--- config.mk ---
export PLATFORM = ihp-sg13g2
export DESIGN_NAME = da_fir_serial
export DESIGN_NICKNAME = d
export VERILOG_FILES = /design/src/rtl/da_fir_pkg.sv /design/src/rtl/da_fir_serial_lut.sv /design/src/rtl/da_fir_serial.sv
export SDC_FILE = /design/constraint.sdc
export NUM_CORES = 1
export LEC_CHECK = 0
export ABC_AREA = 1
export BUFFER_PORTS_ARGS = -buffer_cell sg13g2_buf_4
export CAP_MARGIN = 20
export CORE_MARGIN = 20
export CORE_UTILIZATION = 23
export DETAILED_ROUTE_END_ITERATION = 6
export GPL_ROUTABILITY_DRIVEN = 0
export GPL_TIMING_DRIVEN = 0
export PLACE_DENSITY = 0.37
export SETUP_SLACK_MARGIN = 0.3
export SKIP_CTS_REPAIR_TIMING = 1
export SYNTH_ARGS = -nofsm -noshare
export SYNTH_HDL_FRONTEND = slang
export SYNTH_SLANG_ARGS = --single-unit
--- constraint.sdc ---
create_clock -name clk -period 4.94 [get_ports clk]
set_input_delay 0.988 -clock clk [delete_from_list [all_inputs] [get_ports clk]]
set_output_delay 0.988 -clock clk [all_outputs]
set_load 0.03 [all_outputs]
--- src/rtl/da_fir_pkg.sv ---
// Shared types and helpers for the bit-serial distributed-arithmetic FIR.
package da_fir_pkg;

  localparam int unsigned SAT_W = 64;

  typedef enum logic [1:0] {
    IDLE    = 2'd0,
    COMPUTE = 2'd1,
    HOLD    = 2'd2
  } state_t;

  typedef struct packed {
    logic                    clipped;
    logic signed [SAT_W-1:0] value;
  } sat_t;

  // Full-precision accumulator width: product width plus tap-count growth.
  function automatic int unsigned acc_width(input int unsigned taps,
                                            input int unsigned data_w,
                                            input int unsigned coef_w);
    return data_w + coef_w + $clog2(taps);
  endfunction

  // Clamp a signed value to the range of a width-bit two's-complement number.
  function automatic sat_t sat(input logic signed [SAT_W-1:0] value,
                               input int unsigned width);
    logic signed [SAT_W-1:0] hi;
    logic signed [SAT_W-1:0] lo;
    sat_t res;
    hi = (64'sd1 <<< (width - 1)) - 64'sd1;
    lo = -hi - 64'sd1;
    if (value > hi) begin
      res.clipped = 1'b1;
      res.value   = hi;
    end else if (value < lo) begin
      res.clipped = 1'b1;
      res.value   = lo;
    end else begin
      res.clipped = 1'b0;
      res.value   = value;
    end
    return res;
  endfunction

endpackage

--- src/rtl/da_fir_serial_lut.sv ---
// Combinational DA partial sum: adds every coefficient whose address bit is set.
module da_lut_sum #(
  parameter int unsigned TAPS   = 4,
  parameter int unsigned COEF_W = 8,
  parameter int unsigned ACC_W  = 18
) (
  input  logic [TAPS-1:0]        addr,
  input  logic [TAPS*COEF_W-1:0] coefs,
  output logic [ACC_W-1:0]       sum
);

  always_comb begin
    sum = '0;
    for (int i = 0; i < TAPS; i++) begin
      if (addr[i]) begin
        sum = sum + ACC_W'($signed(coefs[i*COEF_W +: COEF_W]));
      end
    end
  end

endmodule

--- src/rtl/da_fir_serial.sv ---
// Bit-serial DA FIR: one sample per DATA_W compute cycles, saturated result on valid/ready.
module da_fir_serial
  import da_fir_pkg::*;
#(
  parameter int unsigned TAPS      = 4,
  parameter int unsigned DATA_W    = 8,
  parameter int unsigned COEF_W    = 8,
  parameter int unsigned OUT_W     = 10,
  parameter int unsigned OUT_SHIFT = 0
) (
  input  logic                    clk,
  input  logic                    rst_n,
  input  logic                    in_valid,
  output logic                    in_ready,
  input  logic [DATA_W-1:0]       in_data,
  input  logic                    coef_we,
  input  logic [$clog2(TAPS)-1:0] coef_addr,
  input  logic [COEF_W-1:0]       coef_data,
  output logic                    coef_busy,
  input  logic                    flush,
  output logic                    out_valid,
  input  logic                    out_ready,
  output logic [OUT_W-1:0]        out_data,
  output logic                    out_sat
);

  localparam int unsigned ACC_W = acc_width(TAPS, DATA_W, COEF_W);
  localparam int unsigned KW    = (DATA_W > 1) ? $clog2(DATA_W) : 1;
  localparam logic [KW-1:0] K_LAST = KW'(DATA_W - 1);

  state_t state;
  state_t state_nxt;

  logic [DATA_W-1:0] x [TAPS];
  logic [COEF_W-1:0] h [TAPS];
  logic [KW-1:0]     k;
  logic [ACC_W-1:0]  acc;

  logic                    accept;
  logic                    last;
  logic                    release_out;
  logic                    line_open;
  logic [TAPS-1:0]         plane;
  logic [TAPS*COEF_W-1:0]  coef_vec;
  logic [ACC_W-1:0]        lut_sum;
  logic [ACC_W-1:0]        shifted;
  logic [ACC_W-1:0]        acc_nxt;
  logic signed [ACC_W-1:0] acc_scaled;
  sat_t                    sat_res;

  // State register.
  always_ff @(posedge clk or negedge rst_n) begin
    if (!rst_n) begin
      state <= IDLE;
    end else begin
      state <= state_nxt;
    end
  end

  // Next-state and control decode.
  always_comb begin
    state_nxt   = state;
    accept      = 1'b0;
    last        = 1'b0;
    release_out = 1'b0;
    line_open   = 1'b0;
    case (state)
      IDLE: begin
        line_open = 1'b1;
        if (in_valid) begin
          accept    = 1'b1;
          state_nxt = COMPUTE;
        end
      end
      COMPUTE: begin
        if (k == K_LAST) begin
          last      = 1'b1;
          state_nxt = HOLD;
        end
      end
      HOLD: begin
        line_open = 1'b1;
        if (out_ready) begin
          release_out = 1'b1;
          state_nxt   = IDLE;
        end
      end
      default: state_nxt = IDLE;
    endcase
  end

  // Bit-plane address and flattened coefficient vector for the LUT adder.
  always_comb begin
    plane    = '0;
    coef_vec = '0;
    for (int i = 0; i < TAPS; i++) begin
      plane[i]                      = x[i][k];
      coef_vec[i*COEF_W +: COEF_W]  = h[i];
    end
  end

  da_lut_sum #(
    .TAPS   (TAPS),
    .COEF_W (COEF_W),
    .ACC_W  (ACC_W)
  ) u_lut (
    .addr  (plane),
    .coefs (coef_vec),
    .sum   (lut_sum)
  );

  // The top bit-plane carries negative weight in two's complement.
  always_comb begin
    shifted    = lut_sum << k;
    acc_nxt    = last ? (acc - shifted) : (acc + shifted);
    acc_scaled = $signed(acc_nxt) >>> OUT_SHIFT;
    sat_res    = sat(SAT_W'(acc_scaled), OUT_W);
  end

  // Delay line and coefficient registers.
  always_ff @(posedge clk or negedge rst_n) begin
    if (!rst_n) begin
      for (int i = 0; i < TAPS; i++) begin
        x[i] <= '0;
        h[i] <= '0;
      end
    end else begin
      if (accept) begin
        for (int i = 1; i < TAPS; i++) begin
          x[i] <= flush ? '0 : x[i-1];
        end
        x[0] <= in_data;
      end else if (flush && line_open) begin
        for (int i = 0; i < TAPS; i++) begin
          x[i] <= '0;
        end
      end
      if (coef_we && line_open && (32'(coef_addr) < TAPS)) begin
        h[coef_addr] <= coef_data;
      end
    end
  end

  // Accumulator, bit counter and registered outputs.
  always_ff @(posedge clk or negedge rst_n) begin
    if (!rst_n) begin
      acc       <= '0;
      k         <= '0;
      out_data  <= '0;
      out_sat   <= 1'b0;
      out_valid <= 1'b0;
      in_ready  <= 1'b1;
      coef_busy <= 1'b0;
    end else begin
      in_ready  <= (state_nxt == IDLE);
      coef_busy <= (state_nxt == COMPUTE);
      if (accept) begin
        acc <= '0;
        k   <= '0;
      end else if (state == COMPUTE) begin
        acc <= acc_nxt;
        k   <= k + KW'(1);
      end
      if (last) begin
        out_data  <= OUT_W'(sat_res.value);
        out_sat   <= sat_res.clipped;
        out_valid <= 1'b1;
      end else if (release_out) begin
        out_valid <= 1'b0;
      end
    end
  end

endmodule

--- ihp-sg13g2_excerpts/config.mk ---
# Some lines of ihp-sg13g2/config.mk
# A value set with ?= is a default, which the design's own settings replace.
export DONT_USE_CELLS += \
sg13g2_lgcp_1 \
sg13g2_sighold \
sg13g2_slgcp_1 \
sg13g2_dfrbp_2
export CORE_MARGIN ?= 17.5
export PLACE_DENSITY ?= 0.65
export MIN_ROUTING_LAYER    ?= Metal2
export MAX_ROUTING_LAYER    ?= Metal5
--- ihp-sg13g2_excerpts/tech.lef ---
# Some lines of ihp-sg13g2/lef/sg13g2_tech.lef
LAYER Metal1
  TYPE ROUTING ;
  DIRECTION HORIZONTAL ;
  PITCH 0.42 ;
  WIDTH 0.16 ;
END Metal1
LAYER Metal2
  TYPE ROUTING ;
  DIRECTION VERTICAL ;
  PITCH 0.48 ;
  WIDTH 0.20 ;
END Metal2
LAYER Metal3
  TYPE ROUTING ;
  DIRECTION HORIZONTAL ;
  PITCH 0.42 ;
  WIDTH 0.20 ;
END Metal3
LAYER Metal4
  TYPE ROUTING ;
  DIRECTION VERTICAL ;
  PITCH 0.48 ;
  WIDTH 0.20 ;
END Metal4
LAYER Metal5
  TYPE ROUTING ;
  DIRECTION HORIZONTAL ;
  PITCH 0.42 ;
  WIDTH 0.20 ;
END Metal5
# Some lines of ihp-sg13g2/lef/sg13g2_stdcell.lef
SITE CoreSite
  CLASS CORE ;
  SIZE 0.48 BY 3.78 ;
END CoreSite
--- ihp-sg13g2_excerpts/setRC.tcl ---
# Some lines of ihp-sg13g2/setRC.tcl
# kohm/um and pF/um, for estimates until the routed wires are extracted.
set_layer_rc -layer Metal2 -resistance 2.53519E-03 -capacitance 1.69121E-04
set_layer_rc -layer Metal3 -resistance 1.54329E-03 -capacitance 1.82832E-04
set_layer_rc -layer Metal4 -resistance 6.31424E-04 -capacitance 1.66454E-04
set_layer_rc -layer Metal5 -resistance 6.84051E-04 -capacitance 8.57431E-05
set_wire_rc -signal -resistance 2.07259E-03 -capacitance 1.73072E-04
set_wire_rc -clock -resistance 2.48603E-03 -capacitance 1.44812E-04
--- ihp-sg13g2_excerpts/cells.lib ---
/* An excerpt, not the whole library; the values are those that the flow read. It holds, for a
   selection of cell families, the type with the most total area after synthesis of run 1. Some
   cells of the worst setup path after synthesis of run 1 are included. Delay tables are given for
   some arcs of that path, cut to the rows and columns near its slews and loads. Other cells,
   attributes and tables are omitted. */
/* ihp-sg13g2/lib/sg13g2_stdcell_typ_1p20V_25C.lib */
library (sg13g2_stdcell_typ_1p20V_25C) {
  delay_model : table_lookup;
  capacitive_load_unit (1,pf);
  leakage_power_unit : "1pW";
  time_unit : "1ns";
  voltage_unit : "1V";
  input_threshold_pct_fall : 50;
  input_threshold_pct_rise : 50;
  nom_temperature : 25;
  nom_voltage : 1.2;
  output_threshold_pct_fall : 50;
  output_threshold_pct_rise : 50;
  slew_lower_threshold_pct_fall : 20;
  slew_lower_threshold_pct_rise : 20;
  slew_upper_threshold_pct_fall : 80;
  slew_upper_threshold_pct_rise : 80;
  operating_conditions (sg13g2_stdcell_typ_1p20V_25C) {
    process : 1;
    temperature : 25;
    voltage : 1.2;
  }
  lu_table_template (TIMING_DELAY_7x7ds1) {
    variable_1 : input_net_transition;
    variable_2 : total_output_net_capacitance;
  }
  cell (sg13g2_a21oi_2) {
    area : 14.5152;
    pin (Y) {
      direction : "output";
      function : "!((A1*A2)+B1)";
      timing () {
        related_pin : "A2";
        timing_sense : negative_unate;
        timing_type : combinational;
        cell_rise (TIMING_DELAY_7x7ds1) {
          index_1 ("0.0186, 0.0966, 0.174");
          index_2 ("0.001, 0.0468, 0.078");
          values ( \
            "0.0509954, 0.185723, 0.276053", \
            "0.0785486, 0.218856, 0.309313", \
            "0.0945351, 0.246691, 0.338073" \
          );
        }
      }
    }
    pin (A1) {
      direction : "input";
      capacitance : 0.00581304;
      rise_capacitance : 0.00575811;
      fall_capacitance : 0.00586796;
    }
    pin (A2) {
      direction : "input";
      capacitance : 0.00608028;
      rise_capacitance : 0.00617136;
      fall_capacitance : 0.0059892;
    }
    pin (B1) {
      direction : "input";
      capacitance : 0.00564011;
      rise_capacitance : 0.00578165;
      fall_capacitance : 0.00549856;
    }
  }
  cell (sg13g2_buf_8) {
    area : 23.5872;
    pin (X) {
      direction : "output";
      function : "A";
      timing () {
        related_pin : "A";
        timing_sense : positive_unate;
        timing_type : combinational;
        cell_rise (TIMING_DELAY_7x7ds1) {
          index_1 ("0.0186, 0.0966, 0.174");
          index_2 ("0.001, 0.1872");
          values ( \
            "0.0558704, 0.128711", \
            "0.0936785, 0.167695", \
            "0.118276, 0.194256" \
          );
        }
      }
    }
    pin (A) {
      direction : "input";
      capacitance : 0.00856578;
      rise_capacitance : 0.00870885;
      fall_capacitance : 0.00842272;
    }
  }
  cell (sg13g2_dfrbpq_1) {
    area : 48.9888;
    cell_leakage_power : 510.516;
    pin (Q) {
      direction : "output";
      function : "IQ";
    }
    pin (CLK) {
      direction : "input";
      capacitance : 0.00276968;
      rise_capacitance : 0.00296935;
      fall_capacitance : 0.00253673;
    }
    pin (D) {
      direction : "input";
      capacitance : 0.00141962;
      rise_capacitance : 0.00140953;
      fall_capacitance : 0.00142972;
    }
    pin (RESET_B) {
      direction : "input";
      capacitance : 0.00508666;
      rise_capacitance : 0.00509659;
      fall_capacitance : 0.00507838;
    }
    ff (IQ,IQN) {
      clear : "RESET_B'";
      clocked_on : "CLK";
      next_state : "D";
    }
  }
  cell (sg13g2_inv_1) {
    area : 5.4432;
    cell_leakage_power : 63.0032;
    pin (Y) {
      direction : "output";
      function : "!(A)";
    }
    pin (A) {
      direction : "input";
      capacitance : 0.00286745;
      rise_capacitance : 0.0029192;
      fall_capacitance : 0.00281571;
    }
  }
  cell (sg13g2_nand2_1) {
    area : 7.2576;
    cell_leakage_power : 81.2456;
    pin (Y) {
      direction : "output";
      function : "!(A*B)";
      timing () {
        related_pin : "A";
        timing_sense : negative_unate;
        timing_type : combinational;
        cell_fall (TIMING_DELAY_7x7ds1) {
          index_1 ("0.0186, 0.0966, 0.174");
          index_2 ("0.001, 0.0234");
          values ( \
            "0.0301493, 0.124142", \
            "0.0529312, 0.165599", \
            "0.0657727, 0.201198" \
          );
        }
      }
    }
    pin (A) {
      direction : "input";
      capacitance : 0.00288593;
      rise_capacitance : 0.00292764;
      fall_capacitance : 0.00284422;
    }
    pin (B) {
      direction : "input";
      capacitance : 0.00297812;
      rise_capacitance : 0.00309603;
      fall_capacitance : 0.0028602;
    }
  }
  cell (sg13g2_nor2_1) {
    area : 7.2576;
    pin (Y) {
      direction : "output";
      function : "!(A+B)";
      timing () {
        related_pin : "B";
        timing_sense : negative_unate;
        timing_type : combinational;
        cell_rise (TIMING_DELAY_7x7ds1) {
          index_1 ("0.0186, 0.0966, 0.174");
          index_2 ("0.001, 0.0234, 0.039");
          values ( \
            "0.0354437, 0.167884, 0.257977", \
            "0.0583183, 0.203188, 0.293381", \
            "0.0706742, 0.236449, 0.327929" \
          );
        }
      }
    }
    pin (A) {
      direction : "input";
      capacitance : 0.00304068;
      rise_capacitance : 0.00301218;
      fall_capacitance : 0.00306918;
    }
    pin (B) {
      direction : "input";
      capacitance : 0.00291906;
      rise_capacitance : 0.00299277;
      fall_capacitance : 0.00284534;
    }
  }
  cell (sg13g2_o21ai_1) {
    area : 9.072;
    cell_leakage_power : 126.64;
    pin (Y) {
      direction : "output";
      function : "!((A1+A2)*B1)";
    }
    pin (A1) {
      direction : "input";
      capacitance : 0.00337155;
      rise_capacitance : 0.00346418;
      fall_capacitance : 0.00327892;
    }
    pin (A2) {
      direction : "input";
      capacitance : 0.0033406;
      rise_capacitance : 0.00352754;
      fall_capacitance : 0.00315366;
    }
    pin (B1) {
      direction : "input";
      capacitance : 0.00320963;
      rise_capacitance : 0.00329962;
      fall_capacitance : 0.00311964;
    }
  }
  cell (sg13g2_xnor2_1) {
    area : 14.5152;
    cell_leakage_power : 194.767;
    pin (Y) {
      direction : "output";
      function : "!(A^B)";
      timing () {
        related_pin : "B";
        timing_sense : non_unate;
        timing_type : combinational;
        cell_rise (TIMING_DELAY_7x7ds1) {
          index_1 ("0.0186, 0.0966");
          index_2 ("0.001, 0.0234");
          values ( \
            "0.04714, 0.18021", \
            "0.0754391, 0.216223" \
          );
        }
      }
    }
    pin (A) {
      direction : "input";
      capacitance : 0.00562179;
      rise_capacitance : 0.00565498;
      fall_capacitance : 0.0055886;
    }
    pin (B) {
      direction : "input";
      capacitance : 0.00508831;
      rise_capacitance : 0.00510961;
      fall_capacitance : 0.00506701;
    }
  }
}
**Yosys cells after proc, flatten, opt, wreduce, memory -nomap -nowiden**

Cells that the tools add are included.

- Add/sub/neg operators: 6
- Magnitude comparators: 5
- Eq/ne operators: 4
- Shift operators: 1
- Mux-type cells: 40
- Bitwise operators: 1
- Reduce and logical (&&, ||, !) cells: 9

Operators by type and width:

| kind | count |
|---|---|
| 65-bit 2-to-1 mux | 2 |
| 18-bit 2-to-1 mux | 7 |
| 18-bit adder | 4 |
| 32-bit 2-to-1 mux | 2 |
| 32-bit bitwise mux | 1 |
| 8-bit 2-to-1 mux | 4 |
| 18-bit by 10-bit greater-than comparator with 1-bit output, second input constant | 1 |
| 18-bit by 10-bit < comparator with 1-bit output, second input constant | 1 |
| 18-bit by 3-bit left shift with 18-bit output | 1 |
| 18-bit subtractor | 1 |
| 8-bit demux with 2-bit select | 1 |
| 1-bit 2-to-1 mux | 13 |
| 1-bit binary-select mux with 3-bit select | 4 |
| 2-bit 2-to-1 mux | 3 |
| 3-bit 2-to-1 mux | 2 |
| 2-bit case mux with 3 select lines | 1 |
| 2-bit nonzero test | 3 |
| 2-bit by 1-bit == test with 1-bit output, second input constant | 2 |
| 2-bit zero test | 2 |
| 3-bit by 4-bit < comparator with 1-bit output, second input constant | 1 |
| 3-bit by 1-bit adder with 3-bit output, second input constant | 1 |
| 3-bit == test, second input constant | 1 |
| 3-bit >= comparator, second input constant | 1 |
| 1-bit logical AND | 3 |
| other kinds (4) | 4 |

- Register bits after elaboration: 101
- Input port bits: 24
- Output and inout bits: 14
- Logic and storage cells: 82

**Logic depth before layout (Yosys ltp)**

Gate-level depths: netlist of run 1.

- Depth in word-level cells: 15
- Gate-level depth with buffers: 60
- Depth with buffers taken out: 56

**By module**

A second synthesis of run 1 with hierarchy kept.

- Cell total of the unflattened synthesis: 1115
- Area, all modules: 13656.7 µm²

Modules (own cells, without submodules):

| module | instances | cells each | area each (µm²) | seq. area each (µm²) |
|---|---|---|---|---|
| da_fir_serial | 1 | 812 | 10978.7 | 4898.9 |
| da_lut_sum | 1 | 303 | 2678.0 | 0.0 |

**Least setup slack after synthesis of run 1**

Ideal clock, no wire load.

- Path kind: reg-to-reg
- Start: reg k[0]
- End: reg out_data[0]
- Library setup time: 0.122 ns
- Arrival: 3.934 ns
- Required time: 4.818 ns
- Slack: 0.884 ns
- Stages on the path, launching flop included: 49
- Path buffers: 3
- Period minus slack after synthesis: 4.056 ns
- Path through: dfrbpq_1 -> buf_16 -> inv_8 -> nor2b_1 -> nand2_1 -> nand2_1 -> nand2_1 -> nand2_2 -> buf_8 -> nand3_1 -> o21ai_1 -> nand2_2 -> nand2_1 -> nand2_2 -> nand2_1 -> nand2_2 -> nand2_1 -> nand2_2 -> [13 not listed] -> nand3_1 -> a21oi_2 -> nand3_1 -> o21ai_1 -> nand2_2 -> a21oi_2 -> nand3_1 -> nand2b_1 -> xnor2_1 -> inv_2 -> nor2_1 -> nand2b_1 -> nand3_1 -> nand2_2 -> nand2b_2 -> nand2_2 -> buf_8 -> a21oi_2

- Word-level cells in the longest chain between the ends: 15
- Elaborated cells between the ends (all ways): 26
- Those cells by class: add/sub: 5; order compare: 2; eq/ne: 1; shift: 1; mux: 17

Ends and longest elaborated chain:

| what | line | text |
|---|---|---|
| start: declaration | da_fir_serial.sv:36 | `logic [KW-1:0] k;` |
| start signal: assignment | da_fir_serial.sv:162 | `k <= k + KW'(1);` |
| 1-bit binary-select mux with 3-bit select | da_fir_serial.sv:97 | `plane[i] = x[i][k];` |
| 1-bit 2-to-1 mux (not written as such) | da_fir_serial.sv:97 |  |
| 18-bit 2-to-1 mux | da_fir_serial_lut.sv:15 | `if (addr[i]) begin` |
| 18-bit adder | da_fir_serial_lut.sv:16 | `sum = sum + ACC_W'($signed(coefs[i*COEF_W +: COEF_W]));` |
| 18-bit 2-to-1 mux | da_fir_serial_lut.sv:15 |  |
| 18-bit adder | da_fir_serial_lut.sv:16 |  |
| 18-bit 2-to-1 mux | da_fir_serial_lut.sv:15 |  |
| 18-bit adder | da_fir_serial_lut.sv:16 |  |
| 18-bit 2-to-1 mux | da_fir_serial_lut.sv:15 |  |
| 18-bit by 3-bit left shift with 18-bit output | da_fir_serial.sv:114 | `shifted = lut_sum << k;` |
| 18-bit adder or 18-bit subtractor (tied branches) | da_fir_serial.sv:115 | `acc_nxt = last ? (acc - shifted) : (acc + shifted);` |
| 18-bit 2-to-1 mux | da_fir_serial.sv:115 |  |
| 18-bit by 10-bit < comparator with 1-bit output | da_fir_pkg.sv:35 | `end else if (value < lo) begin` |
| 65-bit 2-to-1 mux | da_fir_pkg.sv:35 |  |
| 65-bit 2-to-1 mux | da_fir_pkg.sv:32 | `if (value > hi) begin` |
| end signal: assignment | da_fir_serial.sv:165 | `out_data <= OUT_W'(sat_res.value);` |
| end: declaration | da_fir_serial.sv:23 | `output logic [OUT_W-1:0] out_data,` |

Several ways; a longest one is shown, not always the timed one. The select of a mux whose other input is x is not followed.
A chain may end at the register's enable or synchronous reset.

**Worst setup path after layout of run 1**

- Start: reg k[1]
- End: reg out_data[5]

The elaborated chain is that of the path after synthesis.

**The excerpt's cells in the synthesized netlist of run 1**

Cells by type:

| library cell | count | total area (µm²) |
|---|---|---|
| dfrbpq_1 | 100 | 4898.9 |
| nand2_1 | 277 | 2010.4 |
| o21ai_1 | 110 | 997.9 |
| inv_1 | 132 | 718.5 |
| xnor2_1 | 30 | 435.5 |
| nor2_1 | 51 | 370.1 |
| a21oi_2 | 15 | 217.7 |
| buf_8 | 5 | 117.9 |
| other types (24) | 391 | 3875.4 |
| total | 1111 | 13642.3 |

**Slew, load and delay along the worst setup path after synthesis of run 1**

Ideal clock, no wire load.

- Path kind: reg-to-reg
- Clock arrival at the launching flip-flop: 0.0000 ns

Arcs:

| library cell | pins | edge in and out | input transition (ns) | output load (pF) | cell delay (ns) | arrival at the output (ns) |
|---|---|---|---|---|---|---|
| dfrbpq_1 | CLK -> Q | rise -> fall | 0.0000 | 0.0168 | 0.1839 | 0.1839 |
| buf_16 | A -> X | fall -> fall | 0.0597 | 0.0477 | 0.0910 | 0.2749 |
| inv_8 | A -> Y | fall -> rise | 0.0262 | 0.0305 | 0.0289 | 0.3038 |
| nor2b_1 | B_N -> Y | rise -> rise | 0.0245 | 0.0029 | 0.0857 | 0.3896 |
| nand2_1 | A -> Y | rise -> fall | 0.0439 | 0.0029 | 0.0458 | 0.4354 |
| nand2_1 | B -> Y | fall -> rise | 0.0338 | 0.0029 | 0.0373 | 0.4727 |
| nand2_1 | A -> Y | rise -> fall | 0.0287 | 0.0055 | 0.0525 | 0.5251 |
| nand2_2 | A -> Y | fall -> rise | 0.0450 | 0.0116 | 0.0440 | 0.5692 |
| buf_8 | A -> X | rise -> rise | 0.0398 | 0.0293 | 0.0773 | 0.6464 |
| nand3_1 | A -> Y | rise -> fall | 0.0290 | 0.0146 | 0.1308 | 0.7772 |
| o21ai_1 | A1 -> Y | fall -> rise | 0.1429 | 0.0057 | 0.1412 | 0.9184 |
| nand2_2 | A -> Y | rise -> fall | 0.1024 | 0.0085 | 0.0698 | 0.9882 |
| [25 not listed] | -- | -- | -- | -- | -- | -- |
| nand3_1 | A -> Y | rise -> fall | 0.0772 | 0.0073 | 0.1037 | 3.0837 |
| nand2b_1 | A_N -> Y | fall -> fall | 0.0919 | 0.0079 | 0.1227 | 3.2064 |
| xnor2_1 | B -> Y | fall -> rise | 0.0616 | 0.0058 | 0.0920 | 3.2985 |
| inv_2 | A -> Y | rise -> fall | 0.0836 | 0.0083 | 0.0440 | 3.3424 |
| nor2_1 | B -> Y | fall -> rise | 0.0301 | 0.0053 | 0.0644 | 3.4068 |
| nand2b_1 | A_N -> Y | rise -> rise | 0.0638 | 0.0054 | 0.0843 | 3.4911 |
| nand3_1 | B -> Y | rise -> fall | 0.0436 | 0.0055 | 0.0892 | 3.5803 |
| nand2_2 | B -> Y | fall -> rise | 0.0816 | 0.0081 | 0.0567 | 3.6370 |
| nand2b_2 | A_N -> Y | rise -> rise | 0.0416 | 0.0060 | 0.0869 | 3.7239 |
| nand2_2 | B -> Y | rise -> fall | 0.0310 | 0.0084 | 0.0538 | 3.7777 |
| buf_8 | A -> X | fall -> fall | 0.0457 | 0.0598 | 0.0968 | 3.8745 |
| a21oi_2 | A2 -> Y | fall -> rise | 0.0384 | 0.0014 | 0.0592 | 3.9337 |

- Arrival: 3.9337 ns
- Required time: 4.8175 ns
- Slack: 0.8838 ns

==> results of run 1 <==
routing by layer:
layer,vias to the layer above,GRT usage
Metal1,3981,-
Metal2,3196,0.1252
Metal3,49,0.09097
Metal4,0,0
Metal5,-,0
state kept, by name, summed over array words and instances, names as in the netlist:
signal / flops
acc: 18
coef_vec: 32
in_ready: 1
k: 3
out_data: 10
out_sat: 1
out_valid: 1
state: 2
x: 32
critical path, delay by kind of cell, from the launching register on:
family | cells | cell delay (ns)
simple gates | 31 | 2.46
buf+inv | 14 | 1.08
xor+xnor | 4 | 0.55
compound gates | 6 | 0.54
flops | 1 | 0.20
cell usage in the layout, fill, tap and decap left out, drive strengths merged:
cell | netlist | layout
dfrbpq | 100 | 100
o21ai | 110 | 110
a21oi | 55 | 55
nor2 | 58 | 58
nor4 | 1 | 1
nand2 | 343 | 343
xnor2 | 30 | 30
a21o | 3 | 3
nor2b | 23 | 23
a22oi | 4 | 4
nand3b | 5 | 5
nand3 | 160 | 160
nor3 | 6 | 6
and2 | 4 | 4
buf | 41 | 209
nand2b | 15 | 15
xor2 | 9 | 9
nand4 | 2 | 2
inv | 142 | 154
metrics by stage:
step | utilization | instance area [um^2] | setup TNS (ns)
floorplan | - | 13640 | 0
global placement | 0.2447 | 14180 | -0.06918
detailed placement | 0.2518 | 14590 | -9.744
CTS | 0.2659 | 15410 | -10.29
global route | 0.2793 | 16190 | -6.200
finish | 0.2793 | 16190 | -0.2355
worst paths after layout:
| kind | from | to | slack, ns |
|---|---|---|---|
| max in group asynchronous | rst_n | acc[5] | 2.72 |
| setup / recovery | k[1] | out_data[5] | -0.03 |
| hold reg to reg | x[21] | x[13] | 0.28 |
| setup reg to reg | k[1] | out_data[5] | -0.03 |
| hold / removal | x[21] | x[13] | 0.28 |
| min in group asynchronous | rst_n | out_sat | 1.27 |
cell families (layout without fill, tap and decap cells):
logic type      Yosys count  count (layout)  share of synthesized area
compound gates          172             172                     0.1217
xor+xnor                 39              39                    0.04150
buf+inv                 183             363                    0.09523
flops                   100             100                     0.3591
simple gates            617             617                     0.3825
cells in the mapped netlist (all sizes together):
master	instances
dfrbpq	100
xnor2	30
nand2	343
and2	4
inv	142
nand2b	15
nor3	6
nand3	160
a21oi	55
a21o	3
o21ai	110
nor4	1
buf	41
xor2	9
nor2	58
nand4	2
nand3b	5
a22oi	4
nor2b	23
cell type report:
class	count	area (um^2)	area share
Timing Repair Buffer	151	1604	0.09908
Clock inverter	12	65.32	0.004035
Buffer	41	480.8	0.02970
Clock buffer	17	749.3	0.04629
Inverter	142	823.7	0.05089
Sequential cell	100	4903	0.3028
Multi-Input combinational cell	828	7562	0.4672
==> results.ini, run 1 <==
[yosys]
synth_top_cells_by_area = sg13g2_dfrbpq_1 (36%), sg13g2_nand2_1 (15%), sg13g2_nand3_1 (11%)
yosysSeqAreaShare = 0.3591
syn-mean-instance-area_um2 = 12.28
synth_top_area_cell = sg13g2_dfrbpq_1
ys_types = 32
syn-cell-area_um2 = 13640
synth.ff_latch_count = 100
netlist.area_leader.share = 0.3591
synth-warning-count = 1
postSynthCellCount = 1111
syn_nets = 1135

[worst_setup_path]
critical_path_peak_fanout = 6
critPathSlowestCell = sg13g2_dfrbpq_2
critical_path_class = reg -> reg
arrival_ns = 5.17
worst_setup_path_end_kind = flop
most_prevalent_standard_cell_on_the_critical_path = sg13g2_nand2_2
worstSetupStartpointType = flop
r2r.worst_path.cells = 55
worst_ep_required_time_ns = 5.13
critical-path-max-stage-delay_ns = 0.20

[routing]
wl_metal4_um = 195
route.detailed.drc = 0
avgRoutedWirePerCell_um = 24.79
route.layer.metal2.wl_um = 16970
drt.antenna.violating_nets = 0
num_vias = 7226
routed.top_layer = Metal4
firstDrtPassIters = 4
route.metal3.wl_um = 14840
postRouteWirelength_um = 32000
viasPerCell = 5.597
first_iter_violations = 249

[layout]
drive_gt1_frac = 0.1782
flow.area_growth_from_synthesis_pct = 18.66
antenna-diode-count = 0
fill_cells = 4086
finish.net_count = 1305
finish.cell_count_without_fillers = 1291

[grt]
grt_max_degree = 17
grt_antenna_before_repair = 0
global_route_total_overflow = 0
global_route.usage.total = 0.05322
grt_pass1_vias = 7449
wire_length_of_the_first_global_routing_pass_um = 49560

[run_status]
violated_checks = fanout limit, setup timing
run_status = complete, but fails checks

[timing]
final-hold-violation-count = 0
final.hold.worst_slack_ns = 0.2824
worst_slew_pin_slew_ns = 0.6591
setup_viol_count_final = 10
final.setup_skew_ns = 0.01189
max_freq_ghz = 0.2011
worst_slack_ns = -0.03385
timing.final.crit_share = 1.007
rsz0062_at_grt = true
period_minus_slack_ns = 4.974
max-slew-margin-rel = 0.7371
finalMaxSlewViolations = 0
pins_over_their_fanout_limit = 1

[flow_run]
cap_violations = 0

[clock_tree]
cts_htree_levels = 4
worst_setup_hold_path_clk_slew_ns = 0.03
cts-buffers-inserted = 17
worstSkewPairLatency_ns = 0.31
clk_path_buf_depth = 2
tritoncts = built
cts_root_buf = sg13g2_buf_8
numClockSinks = 100

[min_path]
hold_path.class = reg -> reg
worst_hold_path_stage_count = 2

[floorplanning]
initial_utilization = 0.2354
die_area_um2 = 80400
die_width_um = 283.5
tap_cells = 0
die_height_um = 283.5
boundaryPins = 38
row_count = 63
design.core.area_um2 = 57950

[placement]
place.detailed.hpwl_um = 25710
dp.cells = 1205
port_buffer_count = 37
placement.setup.worst_slack_ns = -0.8720

Power of run 1 is not shown: default switching activity piles up to over one toggle a cycle in this logic, so the estimate is an artifact.
==> run 2: changes to the inputs <==
BUFFER_PORTS_ARGS = default   (was -buffer_cell sg13g2_buf_4)
DONT_BUFFER_PORTS = 1   (was default)
PLACE_DENSITY = 0.36   (was 0.37)
==> results.ini, run 2 (synthesized netlist as in run 1, its figures left out) <==
[run_status]
run_status = complete, but fails checks  ; unchanged
violated_checks = fanout limit, setup timing  ; unchanged

[floorplanning]
row_count = 63  ; unchanged
boundaryPins = 38  ; unchanged
die_area_um2 = 80400  ; unchanged
die_width_um = 283.5  ; unchanged
tap_cells = 0  ; unchanged
die_height_um = 283.5  ; unchanged
initial_utilization = 0.2354  ; unchanged
design.core.area_um2 = 57950  ; unchanged

[layout]
final_design_area_no_fill_um2 = 15750  ; was 16190 um^2
most-common-layout-cells = sg13g2_nand2_1 (253), sg13g2_nand3_1 (160), sg13g2_inv_1 (141)  ; was sg13g2_nand2_1 (260), sg13g2_nand3_1 (160), sg13g2_inv_1 (142)
drive_gt1_frac = 0.1671  ; was 0.1782
multi_input_comb_area_um2 = 7633  ; was 7562 um^2
mostFrequentLayoutCell = sg13g2_nand2_1  ; unchanged
antenna-diode-count = 0  ; unchanged
flow.area_growth_from_synthesis_pct = 15.44  ; was 18.66%
finish.net_count = 1271  ; was 1305
layout.area.seq_um2 = 4901  ; was 4903 um^2
fill_cells = 4127  ; was 4086

[timing]
rsz0062_at_grt = true  ; unchanged
final.setup_skew_ns = 0.02326  ; was 0.01189 ns
max_freq_ghz = 0.1992  ; was 0.2011 GHz
worst_slack_ns = -0.07913  ; was -0.03385 ns
final.hold.worst_slack_ns = 0.2823  ; was 0.2824 ns
worst_slew_pin_slew_ns = 0.6522  ; was 0.6591 ns
finalMaxSlewViolations = 0  ; unchanged
max-slew-margin-rel = 0.7399  ; was 0.7371
timing.final.crit_share = 1.016  ; was 1.007
pins_over_their_fanout_limit = 1  ; unchanged
period_minus_slack_ns = 5.019  ; was 4.974 ns
final-hold-violation-count = 0  ; unchanged
setup_viol_count_final = 10  ; unchanged

[clock_tree]
tritoncts = built  ; unchanged
worstSkewPairLatency_ns = 0.32  ; was 0.31 ns
cts_root_buf = sg13g2_buf_8  ; unchanged
numClockSinks = 100  ; unchanged
clk_path_buf_depth = 2  ; unchanged
cts_htree_levels = 4  ; unchanged
worst_setup_hold_path_clk_slew_ns = 0.03  ; about the same
cts-buffers-inserted = 17  ; unchanged

[routing]
postRouteWirelength_um = 31710  ; was 32000 um
route.layer.metal2.wl_um = 16780  ; was 16970 um
routed.top_layer = Metal4  ; unchanged
wl_metal4_um = 186  ; was 195 um
num_vias = 7093  ; was 7226
viasPerCell = 5.643  ; was 5.597
drt.antenna.violating_nets = 0  ; unchanged
route.detailed.drc = 0  ; unchanged
route.metal3.wl_um = 14740  ; was 14840 um
first_iter_violations = 244  ; was 249
avgRoutedWirePerCell_um = 25.23  ; was 24.79 um
firstDrtPassIters = 4  ; unchanged

[grt]
grt_max_degree = 101  ; was 17
wire_length_of_the_first_global_routing_pass_um = 47690  ; was 49560 um
grt_antenna_before_repair = 0  ; unchanged
global_route.usage.total = 0.05176  ; was 0.05322
grt_pass1_vias = 7189  ; was 7449
global_route_total_overflow = 0  ; unchanged

[worst_setup_path]
cp.buffers_inverters = 13  ; was 14
critical-path-top-delay-family = simple AND/OR/NAND/NOR gates  ; unchanged
worst_ep_required_time_ns = 5.14  ; was 5.13 ns
critPathSlowestCell = sg13g2_dfrbpq_1  ; was sg13g2_dfrbpq_2
critical_path_class = reg -> reg  ; unchanged
critical-path-max-stage-delay_ns = 0.20  ; about the same
worst_setup_path_end_kind = flop  ; unchanged
worstSetupStartpointType = flop  ; unchanged
most_prevalent_standard_cell_on_the_critical_path = sg13g2_nand2_2  ; unchanged
arrival_ns = 5.22  ; was 5.17 ns
critical_path_peak_fanout = 8  ; was 6

[placement]
placement.setup.worst_slack_ns = -0.9040  ; was -0.8720 ns
port_buffer_count = 0  ; was 37
placed_cell_area_um2 = 13930  ; was 14590 um^2
place.detailed.hpwl_um = 24260  ; was 25710 um

[flow_run]
cap_violations = 0  ; unchanged

[min_path]
hold_path.class = reg -> reg  ; unchanged

[run 2: cell types whose count changed in the layout (fill, tap and decap cells not counted), moves of 2 or more]
cell and change:
sg13g2_nor2_1 -5, sg13g2_nand2_1 -7, sg13g2_a21oi_1 -3, sg13g2_nor2_2 +5, sg13g2_buf_1 +4, sg13g2_a21oi_2 +3, sg13g2_nand2_2 +7, sg13g2_nor2b_1 -3
sg13g2_nor2b_2 +3, sg13g2_buf_8 -2, sg13g2_buf_4 -37
[run 2: worst paths after layout]
| kind | start | end | slack, ns | depth (start not counted) |
|---|---|---|---|---|
| max | k[0] | out_data[5] | -0.08 | 58 |
| min in group asynchronous | rst_n | x[28] | 0.80 | 0 |
| max reg2reg | k[0] | out_data[5] | -0.08 | 58 |
| max in group asynchronous | rst_n | coef_vec[12] | 4.07 | 0 |
| min reg2reg | x[16] | x[8] | 0.28 | 2 |
| min | x[16] | x[8] | 0.28 | 2 |
[run 2: tightest hold or removal path: cells and delay by family (launching register included)]
kind	cells	cell delay, ns
AOI/OAI and AO/OA	1	0.04
DFF	1	0.17
and+or+nand+nor	1	0.04
[run 2: routing by layer]
layer	GRT usage	up-vias
Metal5	0	-
Metal2	0.1209	3127
Metal1	-	3911
Metal4	0	0
Metal3	0.08916	55
[run 2: per-stage QoR]
step	util	setup TNS, ns	instances
3_3_place_gp	0.2354	-0.07496	1111
6_report	0.2718	-0.6814	1257
4_1_cts	0.2543	-10.86	1179
5_1_grt	0.2718	-6.883	1257
2_1_floorplan	-	0	1111
3_5_place_dp	0.2403	-10.32	1150
[run 2: area by class of cell]
| type | count | share of cell area |
|---|---|---|
| Multi-Input combinational cell | 828 | 0.4847 |
| Sequential cell | 100 | 0.3112 |
| Timing Repair Buffer | 117 | 0.06959 |
| Inverter | 142 | 0.05242 |
| Clock buffer | 17 | 0.04758 |
| Buffer | 41 | 0.03041 |
| Clock inverter | 12 | 0.004147 |
Power of run 2 is left out for the same reason.
